File: config.mk
export PLATFORM = asap7
export DESIGN_NAME = deser_queue_flat
export DESIGN_NICKNAME = d
export VERILOG_FILES = /design/src/rtl/deser_queue_if.sv /design/src/rtl/deser_queue.sv /design/src/flat_wrapper.sv
export SDC_FILE = /design/constraint.sdc
export NUM_CORES = 1
export LEC_CHECK = 0
export ABC_CLOCK_PERIOD_IN_PS = 685
export BUFFER_PORTS_ARGS = -buffer_cell BUFx3_ASAP7_75t_R
export CELL_PAD_IN_SITES_DETAIL_PLACEMENT = 0
export CELL_PAD_IN_SITES_GLOBAL_PLACEMENT = 1
export CORE_ASPECT_RATIO = 0.75
export CORE_MARGIN = 1
export CORE_UTILIZATION = 54
export CORNER = BC
export DETAILED_ROUTE_END_ITERATION = 12
export PLACE_DENSITY = 0.95
export SLEW_MARGIN = 15
export SYNTH_ARGS = -nofsm -noshare
export SYNTH_HDL_FRONTEND = slang
export SYNTH_SLANG_ARGS = --single-unit
File: constraint.sdc
# times in ps, capacitances in fF
create_clock -name clock -period 685 [get_ports clock]
set_clock_uncertainty 5 [all_clocks]
set_input_delay 68.5 -clock clock [delete_from_list [all_inputs] [get_ports clock]]
set_output_delay 68.5 -clock clock [all_outputs]
set_load 3 [all_outputs]
File: src/rtl/deser_queue_if.sv
// Bus bundle for deser_queue: serial bit input, pop request and queue status/outputs.
interface deser_queue_if #(
  parameter int unsigned DATA_WIDTH = 8,
  parameter int unsigned DEPTH      = 8
);
  logic                    data_in;
  logic                    write_in;
  logic                    status_out;
  logic                    dequeue_in;
  logic [DATA_WIDTH-1:0]   data_out;
  logic [$clog2(DEPTH):0]  len_out;
  logic                    underflow_out;
  logic                    parity_err_out;

  modport master (
    output data_in, write_in, dequeue_in,
    input  status_out, data_out, len_out, underflow_out, parity_err_out
  );

  modport slave (
    input  data_in, write_in, dequeue_in,
    output status_out, data_out, len_out, underflow_out, parity_err_out
  );
endinterface

File: src/rtl/deser_queue.sv
// Serial-to-parallel deserializer feeding a word FIFO with edge-detected strobes.
// Optional even-parity bit per word enabled by macro DESER_QUEUE_PARITY_EN.
module deser_queue #(
  parameter int unsigned DATA_WIDTH = 8,
  parameter int unsigned DEPTH      = 8,
  parameter int unsigned LSB_FIRST  = 1
) (
  input logic         clock,
  input logic         reset,
  deser_queue_if.slave bus
);
  localparam int unsigned AW = $clog2(DEPTH);
  localparam int unsigned LW = AW + 1;
  localparam int unsigned CW = $clog2(DATA_WIDTH + 1);
`ifdef DESER_QUEUE_PARITY_EN
  localparam int unsigned LastBit = DATA_WIDTH;
`else
  localparam int unsigned LastBit = DATA_WIDTH - 1;
`endif

  logic                  write_prev_q, deq_prev_q;
  logic [CW-1:0]         bit_cnt_q, bit_cnt_d;
  logic [DATA_WIDTH-1:0] sreg_q, sreg_d;
  logic [AW-1:0]         wr_ptr_q, rd_ptr_q;
  logic [LW-1:0]         len_q, len_d;
  logic                  status_q;
  logic [DATA_WIDTH-1:0] data_q;
  logic                  underflow_q, parity_err_q;
  logic [DATA_WIDTH-1:0] mem [DEPTH];

  logic                  write_edge, deq_edge, accept, last_bit, push, pop, par_fail;
  logic [CW-1:0]         bit_pos;
  logic [DATA_WIDTH-1:0] word;

  always_comb begin
    write_edge = bus.write_in & ~write_prev_q;
    deq_edge   = bus.dequeue_in & ~deq_prev_q;
    accept     = write_edge & status_q;
    last_bit   = (bit_cnt_q == CW'(LastBit));
    bit_pos    = (LSB_FIRST != 0) ? bit_cnt_q : (CW'(DATA_WIDTH - 1) - bit_cnt_q);

    // Word as it stands including the bit accepted this cycle.
    word = sreg_q;
    if (accept && (bit_cnt_q < CW'(DATA_WIDTH))) begin
      for (int i = 0; i < int'(DATA_WIDTH); i++) begin
        if (bit_pos == CW'(i)) word[i] = bus.data_in;
      end
    end

`ifdef DESER_QUEUE_PARITY_EN
    par_fail = ^{sreg_q, bus.data_in};
`else
    par_fail = 1'b0;
`endif

    push = accept & last_bit & ~par_fail;
    pop  = deq_edge & (len_q != '0);

    unique case ({push, pop})
      2'b10:   len_d = len_q + LW'(1);
      2'b01:   len_d = len_q - LW'(1);
      default: len_d = len_q;
    endcase

    bit_cnt_d = bit_cnt_q;
    sreg_d    = sreg_q;
    if (accept) begin
      if (last_bit) begin
        bit_cnt_d = '0;
        sreg_d    = '0;
      end else begin
        bit_cnt_d = bit_cnt_q + CW'(1);
        sreg_d    = word;
      end
    end
  end

  always_ff @(posedge clock or posedge reset) begin
    if (reset) begin
      write_prev_q <= 1'b1;
      deq_prev_q   <= 1'b1;
      bit_cnt_q    <= '0;
      sreg_q       <= '0;
      wr_ptr_q     <= '0;
      rd_ptr_q     <= '0;
      len_q        <= '0;
      status_q     <= 1'b0;
      data_q       <= '0;
      underflow_q  <= 1'b0;
      parity_err_q <= 1'b0;
    end else begin
      write_prev_q <= bus.write_in;
      deq_prev_q   <= bus.dequeue_in;
      bit_cnt_q    <= bit_cnt_d;
      sreg_q       <= sreg_d;
      len_q        <= len_d;
      status_q     <= (len_d != LW'(DEPTH));
      underflow_q  <= deq_edge & (len_q == '0);
      parity_err_q <= accept & last_bit & par_fail;
      if (push) wr_ptr_q <= wr_ptr_q + AW'(1);
      if (pop) begin
        rd_ptr_q <= rd_ptr_q + AW'(1);
        data_q   <= mem[rd_ptr_q];
      end
    end
  end

  always_ff @(posedge clock) begin
    if (push) mem[wr_ptr_q] <= word;
  end

  assign bus.status_out     = status_q;
  assign bus.data_out       = data_q;
  assign bus.len_out        = len_q;
  assign bus.underflow_out  = underflow_q;
  assign bus.parity_err_out = parity_err_q;
endmodule

File: src/flat_wrapper.sv
// flat-port wrapper written by rule: the top's interface ports become plain ports
module deser_queue_flat 
#(
  parameter int unsigned DATA_WIDTH = 8,
  parameter int unsigned DEPTH      = 8,
  parameter int unsigned LSB_FIRST  = 1
)
  (clock, reset, bus_data_in, bus_write_in, bus_dequeue_in, bus_status_out, bus_data_out, bus_len_out, bus_underflow_out, bus_parity_err_out);
  deser_queue_if #(.DATA_WIDTH(DATA_WIDTH), .DEPTH(DEPTH)) bus_i ();
  input logic clock;
  input logic reset;
  input wire logic [$bits(bus_i.data_in)-1:0] bus_data_in;
  input wire logic [$bits(bus_i.write_in)-1:0] bus_write_in;
  input wire logic [$bits(bus_i.dequeue_in)-1:0] bus_dequeue_in;
  output wire logic [$bits(bus_i.status_out)-1:0] bus_status_out;
  output wire logic [$bits(bus_i.data_out)-1:0] bus_data_out;
  output wire logic [$bits(bus_i.len_out)-1:0] bus_len_out;
  output wire logic [$bits(bus_i.underflow_out)-1:0] bus_underflow_out;
  output wire logic [$bits(bus_i.parity_err_out)-1:0] bus_parity_err_out;
  assign bus_i.data_in = bus_data_in;
  assign bus_i.write_in = bus_write_in;
  assign bus_i.dequeue_in = bus_dequeue_in;
  assign bus_status_out = bus_i.status_out;
  assign bus_data_out = bus_i.data_out;
  assign bus_len_out = bus_i.len_out;
  assign bus_underflow_out = bus_i.underflow_out;
  assign bus_parity_err_out = bus_i.parity_err_out;
  deser_queue #(.DATA_WIDTH(DATA_WIDTH), .DEPTH(DEPTH), .LSB_FIRST(LSB_FIRST)) u_core (.clock(clock), .reset(reset), .bus(bus_i));
endmodule
==> metrics, run 1 <==
status completed; hold crit path type in2reg; CTS Buf Count 9; sw frac 0.3644; # Post-CTS Setup Buffers 0; worst skew pair latency 49 ps; final RePlAce weighted congestion 0.5560; routed len/inst ~1.9 um; dpl ws 390.7 ps; crit path max fanout 12; Fmax approximately 3500 MHz; Max Cap Viol 0; CP required 726 ps; FP Rows 36; Int Power between 500 and 600 uW; register area share after synthesis 0.4549; Reg power frac 0.434; count of input and output buffers 18; final wirelength 1168 um; global-route total usage across every layer 0.08261; # diodes 0; ANT nets after route 0; startpoint types flop; CTS root buf BUFx4; CTS-repair resized insts 0; area of the multi-input gates 30.94 um2; Initial Utilization 0.5483; Clk pwr share 0.140; DP Cell Count slightly above 600; largest net degree at the start of global routing 68; VDD IR max 3.758 mV; Core Box Area 126.5 um2; vias in the first global route 3950; Comb power frac 0.426; DRC Markers 0; post-route insts no fill 620; syn avg cell area 0.1355 um2; vias per inst 7.052; DIE WIDTH 15.09 um; Hold Violations, Final 0; fraction of layout cells with a size suffix above 1 0.2974; grt ovf 0; setup TNS 0 ps; hold_buf cts 0; global-route wire length before repair 1879 um; final worst path period share 0.4160; total power 884.3 uW; setup ws final 400.0 ps; Layout Nets 549; TritonCTS clock tree built; WHS 11.51 ps; Slew @ Worst Pin around 220 ps; Clock Path Buffers 2; count of state elements after synthesis 98; WS Path Type reg2reg; worst reg-to-reg setup slack between 400 and 500 ps; drt pass-1 iters 3; Arrival @ worst endpoint 326 ps; final setup fails 0; register area 31.55 um2; die area about 180 um2; crit end category flop; Pwr Density 12190 nW/um2; yosys warns 1; P_sw 322.2 uW; CTS H-tree depth 3; Tmin final 285.0 ps; die outline height 11.82 um; Lkg Pwr approximately 0.043 uW; Post-synth ARST share 0.3469; Filler Cells Inserted 653; Synth cell types 37; RSZ-0062 raised after global routing no; Post-synth top flop DFFHQNx1; Post-Synthesis Cell Area 69.36 um2; Final HPWL DP approximately 770 um; max-slew violation count 0; iteration-0 DRC count of the detailed router 156; clk sinks 98; num ports 20; synthesized instance count slightly above 500; Area Growth Syn to Fin 4.562%; Slew HR 0.3205; clk slew on worst S/H paths 22 ps; Vias 4372
[cells in the mapped netlist (6+ instances only)]
master       number  area share
BUFx6f            6       0.013
DFFHQNx1         64        0.27
XNOR2x2          10       0.023
INVx1            67       0.042
AO22x1            7       0.013
OA211x2          32       0.054
AO21x1           16       0.020
OA21x2           72        0.11
BUFx2            15       0.016
DFFASRHQNx1      34        0.19
OR3x1            24       0.030
AND3x1           12       0.015
NAND2x1         107        0.13
[worst max-delay path, cell delays in order (launching register included)]
cell,delay [ps]
DFFASRHQNx1,59
AND3x1,26
AO21x1,40
AO21x1,31
INVx1,13
FAx1,18
INVx1,10
AND4x1,21
AO21x1,13
XNOR2x2,26
OR3x1,20
[cells by family (layout without fill, tap and decap cells)]
logic type | count (synthesis) | count (layout) | synth area share
AND/OR/NAND/NOR | 169 | 169 | 0.2197
AO/OA/AOI/OAI | 131 | 131 | 0.2003
buffers and inverters | 101 | 104 | 0.09775
flip-flops | 98 | 98 | 0.4549
XOR/XNOR | 10 | 10 | 0.02312
other | 2 | 35 | 0.001261
adder cells (fa/ha/maj) | 1 | 1 | 0.002943
[per-stage QoR]
| stage | instance area, um2 | util |
|---|---|---|
| 2_1_floorplan | 70.80 | - |
| 3_3_place_gp | 70.84 | 0.5601 |
| 3_5_place_dp | 70.84 | 0.5601 |
| 4_1_cts | 72.52 | 0.5733 |
| 5_1_grt | 72.52 | 0.5733 |
| 6_report | 72.52 | 0.5733 |
[cell type report]
cell class	instances	share of cell area
Timing Repair Buffer	19	0.02292
Inverter	69	0.04222
Tap cell	72	0.02895
Clock buffer	11	0.01689
Tie cell	35	0.02111
Multi-Input combinational cell	311	0.4266
Sequential cell	98	0.4351
Clock inverter	5	0.006232
[power by group through the flow]
stage / logic (uW) / registers (uW) / clock network [uW]
after floorplan: 340 / 377 / 0
after global placement: 372 / 391 / 0
after detailed placement: 377 / 391 / 0
after CTS: 378 / 383 / 125
after global routing: 395 / 388 / 131
final: 377 / 384 / 124
[state kept, by name, summed over array words and instances (netlist names)]
signal,flops
u_core.bus.data_out,8
u_core.bus.len_out,4
u_core.bit_cnt_q,4
u_core.deq_prev_q,1
u_core.sreg_q,8
u_core.wr_ptr_q,3
u_core.mem,64
u_core.bus.status_out,1
u_core.write_prev_q,1
u_core.bus.underflow_out,1
u_core.rd_ptr_q,3
[routing by layer]
metal / up-vias / routed length [um] / GRT usage
M7: - / 0 / 0
M6: 0 / 0 / 0
M5: 0 / 20 / 0.01667
M4: 17 / 124 / 0.02544
M3: 251 / 527 / 0.1526
M2: 2400 / 496 / 0.2111
M1: 1704 / - / -
[worst paths after layout]
kind / from / end / cells after the start
setup / recovery: u_core.bus.len_out[0] / u_core.bus.status_out / 10
hold / removal: bus_dequeue_in / u_core.deq_prev_q / 1
setup reg to reg: u_core.bus.len_out[0] / u_core.bus.status_out / 10
hold reg to reg: u_core.mem[7][1] / u_core.mem[7][1] / 2
max in group asynchronous: reset / u_core.write_prev_q / 2
min in group asynchronous: reset / u_core.bus.len_out[3] / 2
[cell usage in the layout, fill, tap and decap left out, types with 2 or more instances in the layout]
master and count:
AND3x1 12, OR3x2 2, OA21x2 72, INVx3 3
XNOR2x2 10, AND4x1 2, OR3x1 24, AO22x1 7
DFFASRHQNx1 34, OR4x1 4, BUFx3 19, TIEHIx1 34
NOR2x1 3, DFFHQNx1 64, AND2x2 4, BUFx4 9
OR2x2 2, OA211x2 32, NAND2x1 107, AO21x1 16
OR5x1 4, INVx1 67
Note: power is estimated with default switching activity, not from simulation.
==> inputs of run 2 (changes only) <==
--- a/config.mk
+++ b/config.mk
@@ -5,16 +5,16 @@
 export SDC_FILE = /design/constraint.sdc
 export NUM_CORES = 1
 export LEC_CHECK = 0
-export ABC_CLOCK_PERIOD_IN_PS = 685
+export ABC_CLOCK_PERIOD_IN_PS = 290
 export BUFFER_PORTS_ARGS = -buffer_cell BUFx3_ASAP7_75t_R
 export CELL_PAD_IN_SITES_DETAIL_PLACEMENT = 0
 export CELL_PAD_IN_SITES_GLOBAL_PLACEMENT = 1
 export CORE_ASPECT_RATIO = 0.75
 export CORE_MARGIN = 1
-export CORE_UTILIZATION = 54
+export CORE_UTILIZATION = 50
 export CORNER = BC
 export DETAILED_ROUTE_END_ITERATION = 12
-export PLACE_DENSITY = 0.95
+export PLACE_DENSITY = 0.92
 export SLEW_MARGIN = 15
 export SYNTH_ARGS = -nofsm -noshare
 export SYNTH_HDL_FRONTEND = slang
==> constraint.sdc (replaced) <==
# times in ps, capacitances in fF
create_clock -name clock -period 290 [get_ports clock]
set_clock_uncertainty 5 [all_clocks]
set_input_delay 29 -clock clock [delete_from_list [all_inputs] [get_ports clock]]
set_output_delay 29 -clock clock [all_outputs]
set_load 3 [all_outputs]
==> metrics, run 2 (synthesized netlist as in run 1, its figures left out) <==
failing checks negative hold slack; WS Path Type reg2reg (unchanged); Post-Route Utilization 0.5511 (was 0.5733); vias per inst 6.874 (was 7.052); # Post-CTS Setup Buffers 0 (unchanged); Final HPWL DP 771.6 um (was 769.7 um); fraction of layout cells with a size suffix above 1 0.3234 (was 0.2974); final worst path period share 0.8864 (was 0.4160); num ports 20 (unchanged); final RePlAce weighted congestion 0.5640 (was 0.5560); Tmin final 257.0 ps (was 285.0 ps); Fmax 3890 MHz (was 3509 MHz); crit end category flop (unchanged); setup TNS 0 ps (unchanged); critical-path cell list NOR2x1, AND3x1, AO21x1, INVx1, FAx1, INVx1, AND4x1, AO21x1, XNOR2x2, OR3x1 (was AND3x1, AO21x1, AO21x1, INVx1, FAx1, INVx1, AND4x1, AO21x1, XNOR2x2, OR3x1); die outline height 12.20 um (was 11.82 um); RSZ-0062 raised after global routing no (unchanged); # diodes 0 (unchanged); status finished with violations (was completed); routed len/inst 1.824 um (was 1.884 um); FP Rows 37 (was 36); Post-DP Area 72.27 um2 (was 70.84 um2); Design Area, Final 74.62 um2 (was 72.52 um2); Largest stage delay, worst path 57 ps (was 59 ps); Layout Nets 570 (was 549); number of flip-flops in the largest register 64 (unchanged); startpoint types flop (unchanged); iteration-0 DRC count of the detailed router 68 (was 156); max-slew violation count 0 (unchanged); drt pass-1 iters 3 (unchanged); global-route total usage across every layer 0.07799 (was 0.08261); DIE WIDTH 15.60 um (was 15.09 um); Max Cap Viol 0 (unchanged); Reg2Reg Depth 10 (unchanged); Clock Path Buffers 2 (unchanged); ANT nets after route 0 (unchanged); hold crit path type in2async (was in2reg); slowest library cell on the worst path DFFASRHQNx1 (unchanged); Slew HR 0.5400 (was 0.3205); leading cell type in the layout, fill and taps excluded NAND2x1 (unchanged); Initial Utilization 0.5122 (was 0.5483); Filler Cells Inserted 670 (was 653); CTS root buf BUFx4 (unchanged); routed length on M2 513 um (was 496 um); largest net degree at the start of global routing 68 (unchanged); Arrival @ worst endpoint 299 ps (was 326 ps); Slew @ Worst Pin 147.2 ps (was 217.4 ps); count of input and output buffers 18 (unchanged); clk sinks 98 (unchanged); DRC Markers 0 (unchanged); commonest non-fill, non-tap cells in the layout NAND2x1 (107), OA21x2 (72), INVx1 (67), DFFHQNx1 (64) (unchanged); WHS -0.2941 ps (was 11.51 ps); global-route wire length before repair 1898 um (was 1879 um); vias in the first global route 3912 (was 3950); Lkg Pwr 0.04491 uW (was 0.04259 uW); total power 2130 uW (was 884.3 uW); Pwr Density 28540 nW/um2 (was 12190 nW/um2); final wirelength 1173 um (was 1168 um); routed length on M3 529 um (was 527 um); Area Growth Syn to Fin 7.589% (was 4.562%); worst skew pair latency 50 ps (was 49 ps); CP required 332 ps (was 726 ps); die area 190.3 um2 (was 178.2 um2); crit path max fanout 6 (was 12); Reg with most FFs u_core.mem (unchanged); Hold Violations, Final 4 (was 0); final setup fails 0 (unchanged); TritonCTS clock tree built (unchanged); VDD IR max 8.231 mV (was 3.758 mV); Core Box Area 135.4 um2 (was 126.5 um2); CTS H-tree depth 3 (unchanged); clk slew on worst S/H paths 22 ps (about the same); DR WL M4 109 um (was 124 um); CTS Buf Count 9 (unchanged); grt ovf 0 (unchanged); CTS-repair resized insts 0 (unchanged); Vias 4420 (was 4372)
==> run 2: cell count changes in the layout (fill, tap and decap cells not counted), sizes merged <==
cell / previous run / this run
BUF: 30 / 51
==> run 2: worst paths after layout <==
path | start | end | slack [ps]
max | u_core.bit_cnt_q[1] | u_core.bus.status_out | 33
min | reset | u_core.bus.len_out[0] | -0.3
max reg2reg | u_core.bit_cnt_q[1] | u_core.bus.status_out | 33
min reg2reg | u_core.mem[3][0] | u_core.mem[3][0] | 40
max in group asynchronous | reset | u_core.bit_cnt_q[3] | 212
min in group clock | bus_dequeue_in | u_core.deq_prev_q | 9
==> run 2: metal layers <==
metal | vias to the layer above | part of all wire | track usage
M1 | 1746 | - | -
M2 | 2440 | 0.44 | 0.1975
M3 | 213 | 0.45 | 0.1415
M4 | 21 | 0.093 | 0.02676
M5 | 0 | 0.018 | 0.01889
M6 | 0 | 0 | 0
M7 | - | 0 | 0
==> run 2: stage by stage <==
step / cells / setup slack (ps)
global route: 643 / 25.16
finish: 643 / 32.96
floorplan: 545 / 43.28
global placement: 621 / 43.77
detailed placement: 621 / 38.51
CTS: 643 / 35.31
==> run 2: repair_timing <==
item	4_1_cts	5_1_grt
setup endpoints to repair	0	0
hold buffers	6	0
endpoints found under the hold margin	3	0
==> run 2: worst max-delay path: cells and delay by family (launching register included) <==
family | cells | cell delay, ps
AO/OA/AOI/OAI | 2 | 39
XOR/XNOR | 1 | 26
adder cells (fa/ha/maj) | 1 | 18
buffers and inverters | 2 | 22
flip-flops | 1 | 57
AND/OR/NAND/NOR | 4 | 85
==> run 2: where the power goes <==
part	internal (uW)	switching (uW)	total, uW
Clock	140	182	322
Sequential	751	132	883
Combinational	478	446	924
Total	1370	761	2130
==> run 2: layout make-up <==
type                    count  area [um2]  share of cell area
flip-flops and latches     98       31.55              0.4228
clock buffers              11       1.473             0.01973
well taps                  74       2.158             0.02892
inverters                  69       3.062             0.04103
repair buffers             40       3.470             0.04650
multi-input cells         311       30.94              0.4146
tie cells                  35       1.531             0.02052
clock inverters             5      0.4374            0.005862
==> inputs of run 3 (changes only) <==
==> constraint.sdc (replaced) <==
# times in ps, capacitances in fF
create_clock -name clock -period 290 [get_ports clock]
set_clock_uncertainty 5 [all_clocks]
set_input_delay 14.5 -clock clock [delete_from_list [all_inputs] [get_ports clock]]
set_output_delay 14.5 -clock clock [all_outputs]
set_load 3 [all_outputs]
==> metrics, run 3 (synthesized netlist as in run 1, its figures left out) <==
Clock Path Buffers 2 (unchanged); die outline height 12.20 um (unchanged); Final HPWL DP 771.6 um (unchanged); global-route wire length before repair 1912 um (was 1898 um); crit path max fanout 6 (unchanged); vias per inst 6.881 (was 6.874); area of the multi-input gates 30.94 um2 (unchanged); Layout Nets 574 (was 570); Filler Cells Inserted 671 (was 670); post-route insts no fill 647 (was 643); startpoint types flop (unchanged); Initial Utilization 0.5122 (unchanged); Slew HR 0.5515 (was 0.5400); count of input and output buffers 18 (unchanged); routed length on M3 534 um (was 529 um); crit end category flop (unchanged); setup TNS 0 ps (unchanged); DRC Markers 0 (unchanged); hold crit path type in2reg (was in2async); ANT nets after route 0 (unchanged); DIE WIDTH 15.60 um (unchanged); Arrival @ worst endpoint 299 ps (about the same); leading cell type in the layout, fill and taps excluded NAND2x1 (unchanged); Hold Violations, Final 0 (was 4); die area 190.3 um2 (unchanged); largest net degree at the start of global routing 68 (unchanged); TritonCTS clock tree built (unchanged); final setup fails 0 (unchanged); FP Rows 37 (unchanged); worst skew pair latency 50 ps (about the same); CTS H-tree depth 3 (unchanged); drt pass-1 iters 3 (unchanged); Pwr Density 28430 nW/um2 (was 28540 nW/um2); num ports 20 (unchanged); WS Path Type reg2reg (unchanged); register area 31.55 um2 (unchanged); CTS root buf BUFx4 (unchanged); iteration-0 DRC count of the detailed router 52 (was 68); max-slew violation count 0 (unchanged); Core Box Area 135.4 um2 (unchanged); Area Growth Syn to Fin 8.009% (was 7.589%); status completed (was finished with violations); final RePlAce weighted congestion 0.5640 (unchanged); routed len/inst 1.819 um (was 1.824 um); commonest non-fill, non-tap cells in the layout NAND2x1 (107), OA21x2 (72), INVx1 (67), DFFHQNx1 (64) (unchanged); vias in the first global route 3932 (was 3912); Max Cap Viol 0 (unchanged); Tmin final 257.2 ps (was 257.0 ps); grt ovf 0 (unchanged); clk slew on worst S/H paths 22 ps (about the same); # diodes 0 (unchanged); DR WL M4 119 um (was 109 um); VDD IR max 8.243 mV (was 8.231 mV); Vias 4452 (was 4420); number of flip-flops in the largest register 64 (unchanged); DP Cell Count 621 (unchanged); CTS Buf Count 9 (unchanged); fraction of layout cells with a size suffix above 1 0.3281 (was 0.3234); Post-Route Utilization 0.5532 (was 0.5511); final wirelength 1177 um (was 1173 um); global-route total usage across every layer 0.07850 (was 0.07799); Lkg Pwr 0.04509 uW (was 0.04491 uW); final worst path period share 0.8868 (was 0.8864); Slew @ Worst Pin 143.5 ps (was 147.2 ps); CP required 332 ps (about the same); Fmax 3888 MHz (was 3890 MHz); Reg with most FFs u_core.mem (unchanged); RSZ-0062 raised after global routing no (unchanged); total power 2130 uW (unchanged); clk sinks 98 (unchanged); routed length on M2 499 um (was 513 um); WHS 2.532 ps (was -0.2941 ps)
-- run 3: critical path, cell delays in order, from the launching register on --
cell and delay [ps]:
DFFASRHQNx1 57, NOR2x1 18, AND3x1 26, AO21x1 26, INVx1 12, FAx1 18
INVx1 10, AND4x1 21, AO21x1 13, XNOR2x2 26, OR3x1 20
-- run 3: per-stage QoR --
step                instance area [um2]  setup WS, ps
floorplan                         70.80         43.28
global placement                  72.27         43.77
detailed placement                72.27         38.51
CTS                               74.91         35.31
global route                      74.91         25.16
finish                            74.91         32.82
-- run 3: layer usage --
| metal | global-route usage | share of wire | up-vias |
|---|---|---|---|
| M2 | 0.1981 | 0.42 | 2444 |
| M5 | 0.01976 | 0.020 | 0 |
| M3 | 0.1426 | 0.45 | 228 |
| M1 | - | - | 1754 |
| M6 | 0 | 0 | 0 |
| M7 | 0 | 0 | - |
| M4 | 0.02676 | 0.10 | 26 |
-- run 3: power breakdown --
| part | switching (uW) | internal (uW) |
|---|---|---|
| logic | 446 | 479 |
| clock network | 182 | 140 |
| registers | 132 | 751 |
-- run 3: path summary, 6_finish.rpt --
| check | slack (ps) | cells past startpoint | start | end |
|---|---|---|---|---|
| worst min-delay path | 3 | 3 | bus_data_in | u_core.sreg_q[1] |
| worst min register to register | 40 | 2 | u_core.mem[3][0] | u_core.mem[3][0] |
| max in group asynchronous | 202 | 5 | reset | u_core.bit_cnt_q[3] |
| min in group asynchronous | 9 | 4 | reset | u_core.bus.len_out[0] |
| worst max register to register | 33 | 10 | u_core.bit_cnt_q[1] | u_core.bus.status_out |
| worst max-delay path | 33 | 10 | u_core.bit_cnt_q[1] | u_core.bus.status_out |
-- run 3: final cells by class --
type / instances / share of cell area
Clock buffer: 11 / 0.01966
Timing Repair Buffer: 44 / 0.05021
Inverter: 69 / 0.04087
Tie cell: 35 / 0.02044
Clock inverter: 5 / 0.005839
Sequential cell: 98 / 0.4212
Tap cell: 74 / 0.02880
Multi-Input combinational cell: 311 / 0.4130
-- run 3: what timing repair did --
action                    4_1_cts  5_1_grt
hold buffers                   10        0
setup buffers                   0        0
hold endpoints to repair       20        0
resized for setup               0        0
